==> config.mk <==
export PLATFORM = ihp-sg13g2
export DESIGN_NAME = lut5_arbiter_flat
export DESIGN_NICKNAME = d
export VERILOG_FILES = /design/src/rtl/lut5_arb_pkg.sv /design/src/rtl/lut5_arbiter_if.sv /design/src/rtl/rr_arbiter4.sv /design/src/rtl/lut5_arbiter.sv /design/src/flat_wrapper.sv
export SDC_FILE = /design/constraint.sdc
export NUM_CORES = 1
export LEC_CHECK = 0
export ABC_AREA = 1
export BUFFER_PORTS_ARGS = -buffer_cell sg13g2_buf_4
export CORE_MARGIN = 20
export CORE_UTILIZATION = 45
export CTS_BUF_LIST = sg13g2_buf_8 sg13g2_buf_16
export DETAILED_ROUTE_END_ITERATION = 6
export GPL_ROUTABILITY_DRIVEN = 1
export PLACE_DENSITY = 0.78
export SETUP_SLACK_MARGIN = 0.05
export SLEW_MARGIN = 20
export SYNTH_ARGS = -nofsm -noshare
export SYNTH_HDL_FRONTEND = slang
export SYNTH_HIERARCHICAL = 1
export SYNTH_SLANG_ARGS = --single-unit
==> constraint.sdc <==
create_clock -name CLK -period 4 [get_ports CLK]
set_input_delay 0.6 -clock CLK [delete_from_list [all_inputs] [get_ports CLK]]
set_output_delay 0.6 -clock CLK [all_outputs]
set_load 0.01 [all_outputs]
==> src/rtl/lut5_arb_pkg.sv <==
// Shared constants and FSM state type for the LUT5 evaluation arbiter.
package lut5_arb_pkg;
  localparam int unsigned NUM_REQ = 4;
  localparam int unsigned IDX_W   = 5;
  localparam int unsigned TABLE_W = 32;
  localparam int unsigned CNT_W   = 8;
  localparam int unsigned ID_W    = 2;

  typedef enum logic {
    UNCFG = 1'b0,
    RUN   = 1'b1
  } arb_state_e;
endpackage

==> src/rtl/lut5_arbiter_if.sv <==
// Config, request and response handshake bundle for lut5_arbiter.
interface lut5_arbiter_if;
  import lut5_arb_pkg::*;

  logic                     cfg_valid;
  logic [TABLE_W-1:0]       cfg_data;
  logic                     cfg_ready;
  logic [NUM_REQ-1:0]       req_valid;
  logic [NUM_REQ*IDX_W-1:0] req_data;
  logic [NUM_REQ-1:0]       req_ready;
  logic                     rsp_valid;
  logic [ID_W-1:0]          rsp_id;
  logic                     rsp_bit;
  logic                     rsp_ready;
  logic [CNT_W-1:0]         eval_count;

  modport master (
    output cfg_valid, cfg_data, req_valid, req_data, rsp_ready,
    input  cfg_ready, req_ready, rsp_valid, rsp_id, rsp_bit, eval_count
  );

  modport slave (
    input  cfg_valid, cfg_data, req_valid, req_data, rsp_ready,
    output cfg_ready, req_ready, rsp_valid, rsp_id, rsp_bit, eval_count
  );
endinterface

==> src/rtl/rr_arbiter4.sv <==
// Combinational 4-way round-robin grant; search starts one past last_grant.
module rr_arbiter4
  import lut5_arb_pkg::*;
(
  input  logic [NUM_REQ-1:0] req,
  input  logic [ID_W-1:0]    last_grant,
  input  logic               enable,
  output logic [NUM_REQ-1:0] gnt
);

  // First asserted request at offsets 1..4 from last_grant wins (offset 4 wraps to last_grant).
  always_comb begin
    logic [ID_W-1:0] cand;
    logic            found;
    gnt   = '0;
    cand  = '0;
    found = 1'b0;
    for (int unsigned i = 1; i <= NUM_REQ; i++) begin
      cand = last_grant + ID_W'(i);
      if (enable && !found && req[cand]) begin
        gnt[cand] = 1'b1;
        found     = 1'b1;
      end
    end
  end

endmodule

==> src/rtl/lut5_arbiter.sv <==
// Arbitrates 4 requesters onto a shared 5-input truth-table lookup with a one-entry result slot.
module lut5_arbiter #(
  parameter int unsigned NUM_REQ = 4,
  parameter int unsigned TABLE_W = 32
) (
  input  logic           CLK,
  input  logic           RESET,
  lut5_arbiter_if.slave  bus
);
  import lut5_arb_pkg::*;

  arb_state_e          state_q;
  logic [TABLE_W-1:0]  table_q;
  logic                rsp_valid_q;
  logic [ID_W-1:0]     rsp_id_q;
  logic                rsp_bit_q;
  logic [CNT_W-1:0]    cnt_q;
  logic [ID_W-1:0]     last_grant_q;

  logic                slot_free;
  logic                cfg_ready;
  logic                cfg_fire;
  logic                grant_en;
  logic                accept;
  logic [NUM_REQ-1:0]  gnt;
  logic [ID_W-1:0]     gnt_id;
  logic [IDX_W-1:0]    sel_idx;

  // Handshake qualifiers; a table load takes priority over a grant in the same cycle.
  always_comb begin
    slot_free = !rsp_valid_q || bus.rsp_ready;
    cfg_ready = !RESET && ((state_q == UNCFG) || slot_free);
    cfg_fire  = bus.cfg_valid && cfg_ready;
    grant_en  = !RESET && (state_q == RUN) && !cfg_fire && slot_free;
  end

  rr_arbiter4 u_rr (
    .req        (bus.req_valid),
    .last_grant (last_grant_q),
    .enable     (grant_en),
    .gnt        (gnt)
  );

  // Encode the one-hot grant and select the granted requester's table index.
  always_comb begin
    gnt_id = '0;
    for (int unsigned i = 0; i < NUM_REQ; i++) begin
      if (gnt[i]) gnt_id = ID_W'(i);
    end
    accept  = |gnt;
    sel_idx = bus.req_data[gnt_id*IDX_W +: IDX_W];
  end

  // Drive interface outputs from combinational grant and registered slot state.
  always_comb begin
    bus.cfg_ready  = cfg_ready;
    bus.req_ready  = gnt;
    bus.rsp_valid  = rsp_valid_q;
    bus.rsp_id     = rsp_id_q;
    bus.rsp_bit    = rsp_bit_q;
    bus.eval_count = cnt_q;
  end

  // FSM, table register, result slot, acceptance counter and round-robin pointer.
  always_ff @(posedge CLK) begin
    if (RESET) begin
      state_q      <= UNCFG;
      table_q      <= '0;
      rsp_valid_q  <= 1'b0;
      rsp_id_q     <= '0;
      rsp_bit_q    <= 1'b0;
      cnt_q        <= '0;
      last_grant_q <= '1;
    end else begin
      if (cfg_fire) begin
        table_q <= bus.cfg_data;
        state_q <= RUN;
      end
      if (accept) begin
        rsp_valid_q  <= 1'b1;
        rsp_id_q     <= gnt_id;
        rsp_bit_q    <= table_q[sel_idx];
        cnt_q        <= cnt_q + 1'b1;
        last_grant_q <= gnt_id;
      end else if (bus.rsp_ready) begin
        rsp_valid_q <= 1'b0;
      end
    end
  end

endmodule

==> src/flat_wrapper.sv <==
// flat-port wrapper written by rule: the top's interface ports become plain ports
module lut5_arbiter_flat import lut5_arb_pkg::*;
#(
  parameter int unsigned NUM_REQ = 4,
  parameter int unsigned TABLE_W = 32
)
  (CLK, RESET, bus_cfg_valid, bus_cfg_data, bus_req_valid, bus_req_data, bus_rsp_ready, bus_cfg_ready, bus_req_ready, bus_rsp_valid, bus_rsp_id, bus_rsp_bit, bus_eval_count);
  lut5_arbiter_if bus_i ();
  input  logic CLK;
  input  logic RESET;
  input wire logic [$bits(bus_i.cfg_valid)-1:0] bus_cfg_valid;
  input wire logic [$bits(bus_i.cfg_data)-1:0] bus_cfg_data;
  input wire logic [$bits(bus_i.req_valid)-1:0] bus_req_valid;
  input wire logic [$bits(bus_i.req_data)-1:0] bus_req_data;
  input wire logic [$bits(bus_i.rsp_ready)-1:0] bus_rsp_ready;
  output wire logic [$bits(bus_i.cfg_ready)-1:0] bus_cfg_ready;
  output wire logic [$bits(bus_i.req_ready)-1:0] bus_req_ready;
  output wire logic [$bits(bus_i.rsp_valid)-1:0] bus_rsp_valid;
  output wire logic [$bits(bus_i.rsp_id)-1:0] bus_rsp_id;
  output wire logic [$bits(bus_i.rsp_bit)-1:0] bus_rsp_bit;
  output wire logic [$bits(bus_i.eval_count)-1:0] bus_eval_count;
  assign bus_i.cfg_valid = bus_cfg_valid;
  assign bus_i.cfg_data = bus_cfg_data;
  assign bus_i.req_valid = bus_req_valid;
  assign bus_i.req_data = bus_req_data;
  assign bus_i.rsp_ready = bus_rsp_ready;
  assign bus_cfg_ready = bus_i.cfg_ready;
  assign bus_req_ready = bus_i.req_ready;
  assign bus_rsp_valid = bus_i.rsp_valid;
  assign bus_rsp_id = bus_i.rsp_id;
  assign bus_rsp_bit = bus_i.rsp_bit;
  assign bus_eval_count = bus_i.eval_count;
  lut5_arbiter #(.NUM_REQ(NUM_REQ), .TABLE_W(TABLE_W)) u_core (.CLK(CLK), .RESET(RESET), .bus(bus_i));
endmodule
==> results.toml, run 1 <==
[yosys]
yosysTopAreaCellShare_pct = 44.1
synth_area_leader_cell = "dfrbpq_1"
synthTopCellsByArea = "dfrbpq_1 (44%), nand3_1 (8.5%), a21oi_1 (7.5%)"
synthCells = 390
post_synth.cell_area_avg_um2 = 13.4
syn_area_um2 = 5220
yosysUniqueCellTypes = 26
synth-seq-cells = 47
synth_warnings = 5
synth_seq_area_share_pct = 44.1

[finish]
final_util_pct = 62.6
fillCellCount = 616
drive_gt1_share_pct = 22.9
nets = 590
syn_to_final_growth_pct = 31.6
antennaDiodeCount = 0

[critical_path]
cp_max_fo = 8
reg2reg_depth = 26
crit_type = "input pin to flop"
critical-path-max-stage-delay_ns = 0.17
path_common_cell = "nand2_2"
crit_arrival_ns = 2.83
rr_startpoint = "u_core/last_grant_q[0]$_SDFFE_PP1P_"
timing.rr.end = "u_core/bus.rsp_bit$_SDFFE_PP0P_"
start_kind = "input pin"
slowest_stage = "buf_1"
r2r_slack_ns = 1.31
worstSetupEndpointType = "flop"
critPathRequiredTime_ns = 4.05

[timing]
skew_ns = 0.00290
fin_crit_sh_pct = 69.5
drv_fanout = 0
layout_min_cycle_time_ns = 2.78
hold_violations = 0
rsz0062_at_grt = "no"
slew_violations = 0
worstMarginPinSlew_ns = 0.258
slew_headroom_pct = 89.7
setup_viol = 0
tns_ns = 0
max_freq_mhz = 360

[pwr]
vdd_ir_drop_max_mv = 1.52
powerDensity_nw_per_um2 = 160
leakage_nw = 296

[detailed_routing]
dr.pass1.iters = 4
wirelength_mm = 11.1
drc = 0
drt-initial-drc-count = 133
vias = 2828
wire_per_inst_um = 21.0
via_per_inst = 5.35
antenna_left = 0

[worst_hold_path]
whs_endpoint = "u_core/table_q[4]$_SDFFE_PP0P_"
holdCritPathClass = "flop to flop"
hold_start = "u_core/table_q[4]$_SDFFE_PP0P_"
whs_path_depth = 2

[place]
gp_congestion = 0.503
dp_hpwl_mm = 9.18
numPortBuffers = 76

[clock_tree]
cts_hold_buf = 0
cts_resized = 0
cts.path.max_buffers = 2
postCtsSetupBuffers = 0
htreeDepth = 3
cts_tree = "built"
cts_sinks = 47
cts_root_buffer = "buf_8"
clk_latency_ns = 0.17
path_clk_slew_ns = 0.03
numCtsBuffers = 9

[floorplan]
dieWidth_um = 148
die_area_um2 = 21800
initial_core_util_pct = 47.6
taps = 0
rows = 27
die_h_um = 148
ios = 77
fp.coreArea_um2 = 11000

[global_routing]
use_metal2_pct = 18.2
grt_overflow_total = 0
grt_use_metal4_pct = 0.727
grt.metal3_usage_pct = 10.5
grt_pass1_wl_mm = 17.6
grt_max_degree = 9
track_usage_pct = 7.11
antenna_found_initial = 0
top_usage_layer = "Metal2"
grt_pass1_vias = 2961

[run_status]
status = "completed"

[run]
maxCapViolCount = 0
cells in the final DEF, fill, tap and decap left out, drive strengths merged, types with 7 or more instances in the layout:
cell	netlist	layout
nor2b	7	7
nand3	49	49
inv	65	66
o21ai	42	42
nor2	19	19
tiehi	1	47
buf	18	110
nor3	7	7
nand4	8	8
a21oi	47	47
nand2	70	70
dfrbpq	47	47
cells in the mapped netlist (all sizes together):
library cell and instances:
nand2 70, inv 65, nand3 49, a21oi 47
dfrbpq 47, o21ai 42, nor2 19, buf 18
nand4 8, nor2b 7, nor3 7, nand2b 5
a221oi 2, a21o 1, nor4 1, tiehi 1
xnor2 1
routing by layer:
layer	wire (um)	part of all wire (%)
Metal3	4400	40
Metal2	6190	56
Metal4	501	4.5
Metal5	1	0.0090
worst max-delay path, delay by kind of cell:
| family | cells | cell delay [ns] |
|---|---|---|
| buf+inv | 8 | 0.83 |
| compound gates | 2 | 0.13 |
| simple gates | 16 | 1.27 |
sequential cells by signal, summed over array words and instances, names as in the netlist:
name	flops
u_core/state_q	1
u_core/last_grant_q	2
u_core/bus.eval_count	8
u_core/table_q	32
u_core/bus.rsp_valid	1
u_core/bus.rsp_id	2
u_core/bus.rsp_bit	1
report_power, final:
part | total (mW) | switching [mW] | internal (mW)
logic | 0.145 | 0.0807 | 0.0641
clock network | 0.282 | 0.116 | 0.166
registers | 0.670 | 0.00573 | 0.664
metrics by stage:
| stage | instances | instance area (um2) | total power [mW] | hold slack (ns) | worst slack, ns |
|---|---|---|---|---|---|
| floorplan | 436 | 5550 | 0.763 | 0.270 | 1.67 |
| global placement | 519 | 6650 | 0.816 | 0.284 | 1.27 |
| detailed placement | 519 | 6650 | 0.819 | 0.289 | 1.10 |
| CTS | 529 | 6870 | 1.11 | 0.299 | 1.27 |
| global route | 529 | 6870 | 1.14 | 0.313 | 0.993 |
| finish | 529 | 6870 | 1.10 | 0.293 | 1.22 |
layout make-up:
class | count | area (um2) | area share [%]
Clock buffer | 9 | 212 | 3.09
Clock inverter | 1 | 5.44 | 0.0792
Inverter | 65 | 399 | 5.81
Multi-Input combinational cell | 259 | 2330 | 33.9
Sequential cell | 47 | 2300 | 33.5
Tie cell | 47 | 341 | 4.96
Timing Repair Buffer | 101 | 1280 | 18.7
cells by family (layout without fill, tap and decap cells):
kind of cell    Yosys count  in the layout  share of synthesized area [%]
simple gates            166            166                           27.6
compound gates           92             92                           16.7
buf+inv                  83            176                           11.2
flops                    47             47                           44.1
other cells               1             47                          0.139
xor+xnor                  1              1                          0.278
how the worst max path moves through the flow:
| stage | startpoint | end | slack, ns | cells after the start |
|---|---|---|---|---|
| 6_report | bus_rsp_ready | u_core/bus.rsp_bit$_SDFFE_PP0P_ | 1.22 | 26 |
| 5_1_grt | bus_rsp_ready | u_core/bus.rsp_bit$_SDFFE_PP0P_ | 0.99 | 27 |
| 4_1_cts | bus_rsp_ready | u_core/bus.rsp_bit$_SDFFE_PP0P_ | 1.27 | 26 |
| 3_5_place_dp | bus_rsp_ready | u_core/bus.rsp_bit$_SDFFE_PP0P_ | 1.10 | 26 |
| 3_3_place_gp | bus_req_valid[0] | u_core/bus.rsp_bit$_SDFFE_PP0P_ | 1.27 | 27 |
| 2_1_floorplan | bus_req_valid[3] | u_core/bus.rsp_bit$_SDFFE_PP0P_ | 1.67 | 24 |
Power figures use the tool's default switching activity.
==> run 2: changes to the inputs <==
--- a/config.mk
+++ b/config.mk
@@ -12,7 +12,7 @@
 export CTS_BUF_LIST = sg13g2_buf_8 sg13g2_buf_16
 export DETAILED_ROUTE_END_ITERATION = 6
 export GPL_ROUTABILITY_DRIVEN = 1
-export PLACE_DENSITY = 0.78
+export PLACE_DENSITY = 0.81
 export SETUP_SLACK_MARGIN = 0.05
 export SLEW_MARGIN = 20
 export SYNTH_ARGS = -nofsm -noshare
==> constraint.sdc (replaced) <==
create_clock -name CLK -period 2.4 [get_ports CLK]
set_input_delay 0.36 -clock CLK [delete_from_list [all_inputs] [get_ports CLK]]
set_output_delay 0.36 -clock CLK [all_outputs]
set_load 0.01 [all_outputs]
==> results.toml, run 2 (synthesis results as in run 1) <==
[run_status]
status = "completed"

[clock_tree]
cts_hold_buf = 0
clk_latency_ns = 0.17
cts.path.max_buffers = 2
cts_root_buffer = "buf_8"
numCtsBuffers = 9
cts_tree = "built"
cts_sinks = 47
path_clk_slew_ns = 0.03
htreeDepth = 3

[place]
numPortBuffers = 76
place_ws_ns = 0.0175
dp_hpwl_mm = 9.48
gp_congestion = 0.521

[finish]
nets = 613
layout_common_cells = "buf_4 (78), inv_1 (54), nand2_1 (50)"
top_register = "u_core/table_q"
antennaDiodeCount = 0
syn_to_final_growth_pct = 36.5
drive_gt1_share_pct = 25.2
largest_reg_flops = 32
final_common_cell = "buf_4"

[critical_path]
slowest_stage = "a21oi_1"
rr_startpoint = "u_core/last_grant_q[0]$_SDFFE_PP1P_"
start_kind = "input pin"
critPathRequiredTime_ns = 2.46
crit_arrival_ns = 2.29
path_common_cell = "nand2_2"
cp_top_family = "simple AND/OR/NAND/NOR gates"
crit_start = "bus_rsp_ready"
cp.buffers_inverters = 8
critical-path-max-stage-delay_ns = 0.13
cp_max_fo = 7
crit_type = "input pin to flop"
worstSetupEndpointType = "flop"

[timing]
max_freq_mhz = 447
worstMarginPinSlew_ns = 0.243
slew_headroom_pct = 90.3
fin_crit_sh_pct = 93.3
drv_fanout = 0
skew_ns = 0.00311
hold_violations = 0
tns_ns = 0
setup_viol = 0
layout_min_cycle_time_ns = 2.24
finalWorstSetupSlack_ns = 0.161
slew_violations = 0

[global_routing]
grt_max_degree = 9
use_metal2_pct = 19.6
top_usage_layer = "Metal2"
grt_pass1_vias = 2904
grt_use_metal4_pct = 0.171
grt_pass1_wl_mm = 18.0
antenna_found_initial = 0
grt.metal3_usage_pct = 10.6
grt_overflow_total = 0
track_usage_pct = 7.30

[pwr]
combinationalPowerShare_pct = 14.1
p_seq_share_pct = 60.6
p_sw_uw = 341
powerDensity_nw_per_um2 = 259
leakage_nw = 286
p_sw_share_pct = 18.5
vdd_ir_drop_max_mv = 4.41
clkPwrFrac_pct = 25.3
p_int_mw = 1.50

[detailed_routing]
wire_per_inst_um = 21.2
wirelength_mm = 11.7
drt-initial-drc-count = 191
antenna_left = 0
vias = 2938
drc = 0
dr.pass1.iters = 4
via_per_inst = 5.32

[floorplan]
dieWidth_um = 148
rows = 27
taps = 0
die_area_um2 = 21800
initial_core_util_pct = 47.6
ios = 77
fp.coreArea_um2 = 11000
die_h_um = 148

[run]
maxCapViolCount = 0

[worst_hold_path]
hold_start = "u_core/table_q[6]$_SDFFE_PP0P_"
holdCritPathClass = "flop to flop"
## run 2: cell types whose count changed in the layout (fill, tap and decap cells not counted), sizes merged
cell  delta
buf     +23
## run 2: area by class of cell
cell class	instances	area (um2)
fillers	591	3850
multi-input cells	259	2340
flip-flops and latches	47	2310
repair buffers	124	1510
inverters	65	401
tie cells	47	341
clock buffers	9	212
clock inverters	1	5.44
## run 2: worst reg2reg max path, delay by kind of cell (launching register included)
kind	cells	stage delay, ns
DFF	1	0.23
and+or+nand+nor	12	1.01
AOI/OAI and AO/OA	3	0.29
buffers and inverters	5	0.55
## run 2: final timing paths
kind	endpoint	slack [ns]	depth (start not counted)
worst max-delay path	u_core/bus.rsp_bit$_SDFFE_PP0P_	0.16	27
worst min-delay path	u_core/table_q[6]$_SDFFE_PP0P_	0.29	2
worst max register to register	u_core/bus.rsp_bit$_SDFFE_PP0P_	0.18	20
worst min register to register	u_core/table_q[6]$_SDFFE_PP0P_	0.29	2
## run 2: timing repair
item / in CTS / in global routing
gates resized for setup: 0 / 11
setup buffers: 0 / 18
endpoints found under the setup margin: 0 / 4
endpoints found under the hold margin: 0 / 0
## run 2: power groups by stage
stage / Clock [mW] / Sequential (mW) / Combinational (mW)
floorplan: 0 / 1.12 / 0.147
global placement: 0 / 1.13 / 0.241
detailed placement: 0 / 1.13 / 0.246
CTS: 0.480 / 1.12 / 0.248
global route: 0.510 / 1.12 / 0.288
finish: 0.467 / 1.12 / 0.260
## run 2: metal layers
metal | vias to the layer above | wire, um
Metal1 | 1593 | -
Metal3 | 65 | 4620
Metal5 | - | 0
Metal4 | 0 | 458
Metal2 | 1280 | 6610
## run 2: through the flow
stage,hold WS [ns],instances,utilization [%],power [mW],cell area (um2)
after floorplan,0.270,436,-,1.27,5550
after global placement,0.283,524,61.3,1.37,6730
after detailed placement,0.285,524,61.3,1.37,6730
after CTS,0.294,534,63.3,1.85,6940
after global routing,0.305,552,64.9,1.92,7120
final,0.292,552,64.9,1.85,7120
==> run 3: changes to the inputs <==
==> constraint.sdc (replaced) <==
create_clock -name CLK -period 1.9 [get_ports CLK]
set_input_delay 0.285 -clock CLK [delete_from_list [all_inputs] [get_ports CLK]]
set_output_delay 0.285 -clock CLK [all_outputs]
set_load 0.01 [all_outputs]
==> results.toml, run 3 (synthesis results as in run 1) <==
[run_status]
status = "finished with violations"
violations = "negative setup slack"

[critical_path]
crit_arrival_ns = 2.23
crit_type = "flop to flop"
timing.rr.end = "u_core/bus.rsp_bit$_SDFFE_PP0P_"
crit_start = "u_core/last_grant_q[0]$_SDFFE_PP1P_"
critPathRequiredTime_ns = 1.95
crit_end = "u_core/bus.rsp_bit$_SDFFE_PP0P_"
r2r_slack_ns = -0.28
worstSetupEndpointType = "flop"
rr_startpoint = "u_core/last_grant_q[0]$_SDFFE_PP1P_"
start_kind = "flop"
reg2reg_depth = 21
cp_max_fo = 8

[pwr]
powerDensity_nw_per_um2 = 311
vdd_ir_drop_max_mv = 6.73
leakage_nw = 258

[global_routing]
track_usage_pct = 7.93
grt_pass1_vias = 3187
grt_pass1_wl_mm = 19.7
antenna_found_initial = 0
grt_overflow_total = 0
grt_max_degree = 9

[finish]
multi_input_area_um2 = 2430
layout_common_cells = "buf_1 (81), buf_4 (80), inv_1 (53)"
largest_reg_flops = 32
antennaDiodeCount = 0
nets = 669
syn_to_final_growth_pct = 47.6
fillCellCount = 550
top_register = "u_core/table_q"
drive_gt1_share_pct = 28.5
design_area_um2 = 7700
final_common_cell = "buf_1"
area.sequential_um2 = 2300

[clock_tree]
numCtsBuffers = 9
cts_sinks = 47
cts.path.max_buffers = 2
clk_latency_ns = 0.17
cts_root_buffer = "buf_8"
path_clk_slew_ns = 0.03
htreeDepth = 3
cts_tree = "built"
cts_hold_buf = 0

[floorplan]
initial_core_util_pct = 47.6
dieWidth_um = 148
die_h_um = 148
taps = 0
ios = 77
rows = 27
die_area_um2 = 21800
fp.coreArea_um2 = 11000

[timing]
finalWorstSetupSlack_ns = -0.276
setup_viol = 7
hold_violations = 0
slew_headroom_pct = 90.8
skew_ns = 0.00366
worstMarginPinSlew_ns = 0.230
fin_crit_sh_pct = 115
tns_ns = -0.969
timing.hold.ws_ns = 0.292
layout_min_cycle_time_ns = 2.18
max_freq_mhz = 460
rsz0062_at_grt = "yes"
drv_fanout = 0
slew_violations = 0

[detailed_routing]
vias = 3221
wire_per_inst_um = 20.5
dr.pass1.iters = 4
drt-initial-drc-count = 197
drc = 0
antenna_left = 0
wirelength_mm = 12.6
via_per_inst = 5.25

[worst_hold_path]
whs_path_depth = 3
holdCritPathClass = "input pin to flop"

[run]
maxCapViolCount = 0

[place]
gp_congestion = 0.521
numPortBuffers = 76
placed_area_um2 = 7210
dp_hpwl_mm = 10.3
[run 3: report_power, final]
part / internal [mW] / switching [mW] / total (mW)
combinational: 0.176 / 0.194 / 0.371
clock: 0.359 / 0.256 / 0.616
sequential: 1.40 / 0.0131 / 1.41
total: 1.93 / 0.464 / 2.40
[run 3: per-layer routing]
metal	vias to the layer above	wire length [um]	share of wire, %	GRT usage, %
Metal1	1713	-	-	-
Metal3	96	4930	39	10.9
Metal2	1412	7170	57	22.1
Metal4	0	449	3.6	0.192
Metal5	-	0	0	0
[run 3: worst min-delay path by stage]
stage,start,endpoint
floorplan,u_core/table_q[31]$_SDFFE_PP0P_,u_core/table_q[31]$_SDFFE_PP0P_
global placement,u_core/table_q[6]$_SDFFE_PP0P_,u_core/table_q[6]$_SDFFE_PP0P_
detailed placement,u_core/table_q[27]$_SDFFE_PP0P_,u_core/table_q[27]$_SDFFE_PP0P_
CTS,bus_cfg_data[21],u_core/table_q[21]$_SDFFE_PP0P_
global route,bus_cfg_data[29],u_core/table_q[29]$_SDFFE_PP0P_
finish,bus_cfg_data[21],u_core/table_q[21]$_SDFFE_PP0P_
[run 3: cell type report]
type                       instances  area share, %
multi-input combinational        259           31.5
sequential                        47           29.9
timing repair buffer             180           25.5
inverter                          65           5.37
tie                               47           4.43
clock buffer                       9           2.76
clock inverter                     7          0.495
[run 3: what timing repair did]
| action | 4_1_cts | 5_1_grt |
|---|---|---|
| pin swaps | 13 | 11 |
| endpoints found under the setup margin | 6 | 15 |
| resized for setup | 12 | 18 |
| setup buffers | 10 | 9 |
[run 3: metrics by stage]
stage / util, % / std cells / power [mW] / setup slack, ns
after floorplan: - / 436 / 1.61 / -0.0932
after global placement: 65.7 / 579 / 1.76 / -0.263
after detailed placement: 65.7 / 579 / 1.77 / -0.358
after CTS: 69.0 / 605 / 2.40 / -0.190
after global routing: 70.2 / 614 / 2.49 / -0.446
final: 70.2 / 614 / 2.40 / -0.276
[run 3: worst max-delay path, stage by stage (launching register included)]
cell and delay (ns):
dfrbpq_2 0.21, buf_2 0.09, xnor2_1 0.11, buf_1 0.11
nand2_2 0.05, a21oi_2 0.10, buf_1 0.13, nand4_1 0.16
nand3_1 0.13, nand2_2 0.07, nand2_2 0.10, nand2_2 0.06
nand2_2 0.05, nand2_2 0.11, buf_2 0.11, nand2_1 0.04
nand3_1 0.09, nand3_1 0.07, nand3_1 0.07, nand3_1 0.06
nand2_2 0.05, a21oi_2 0.06
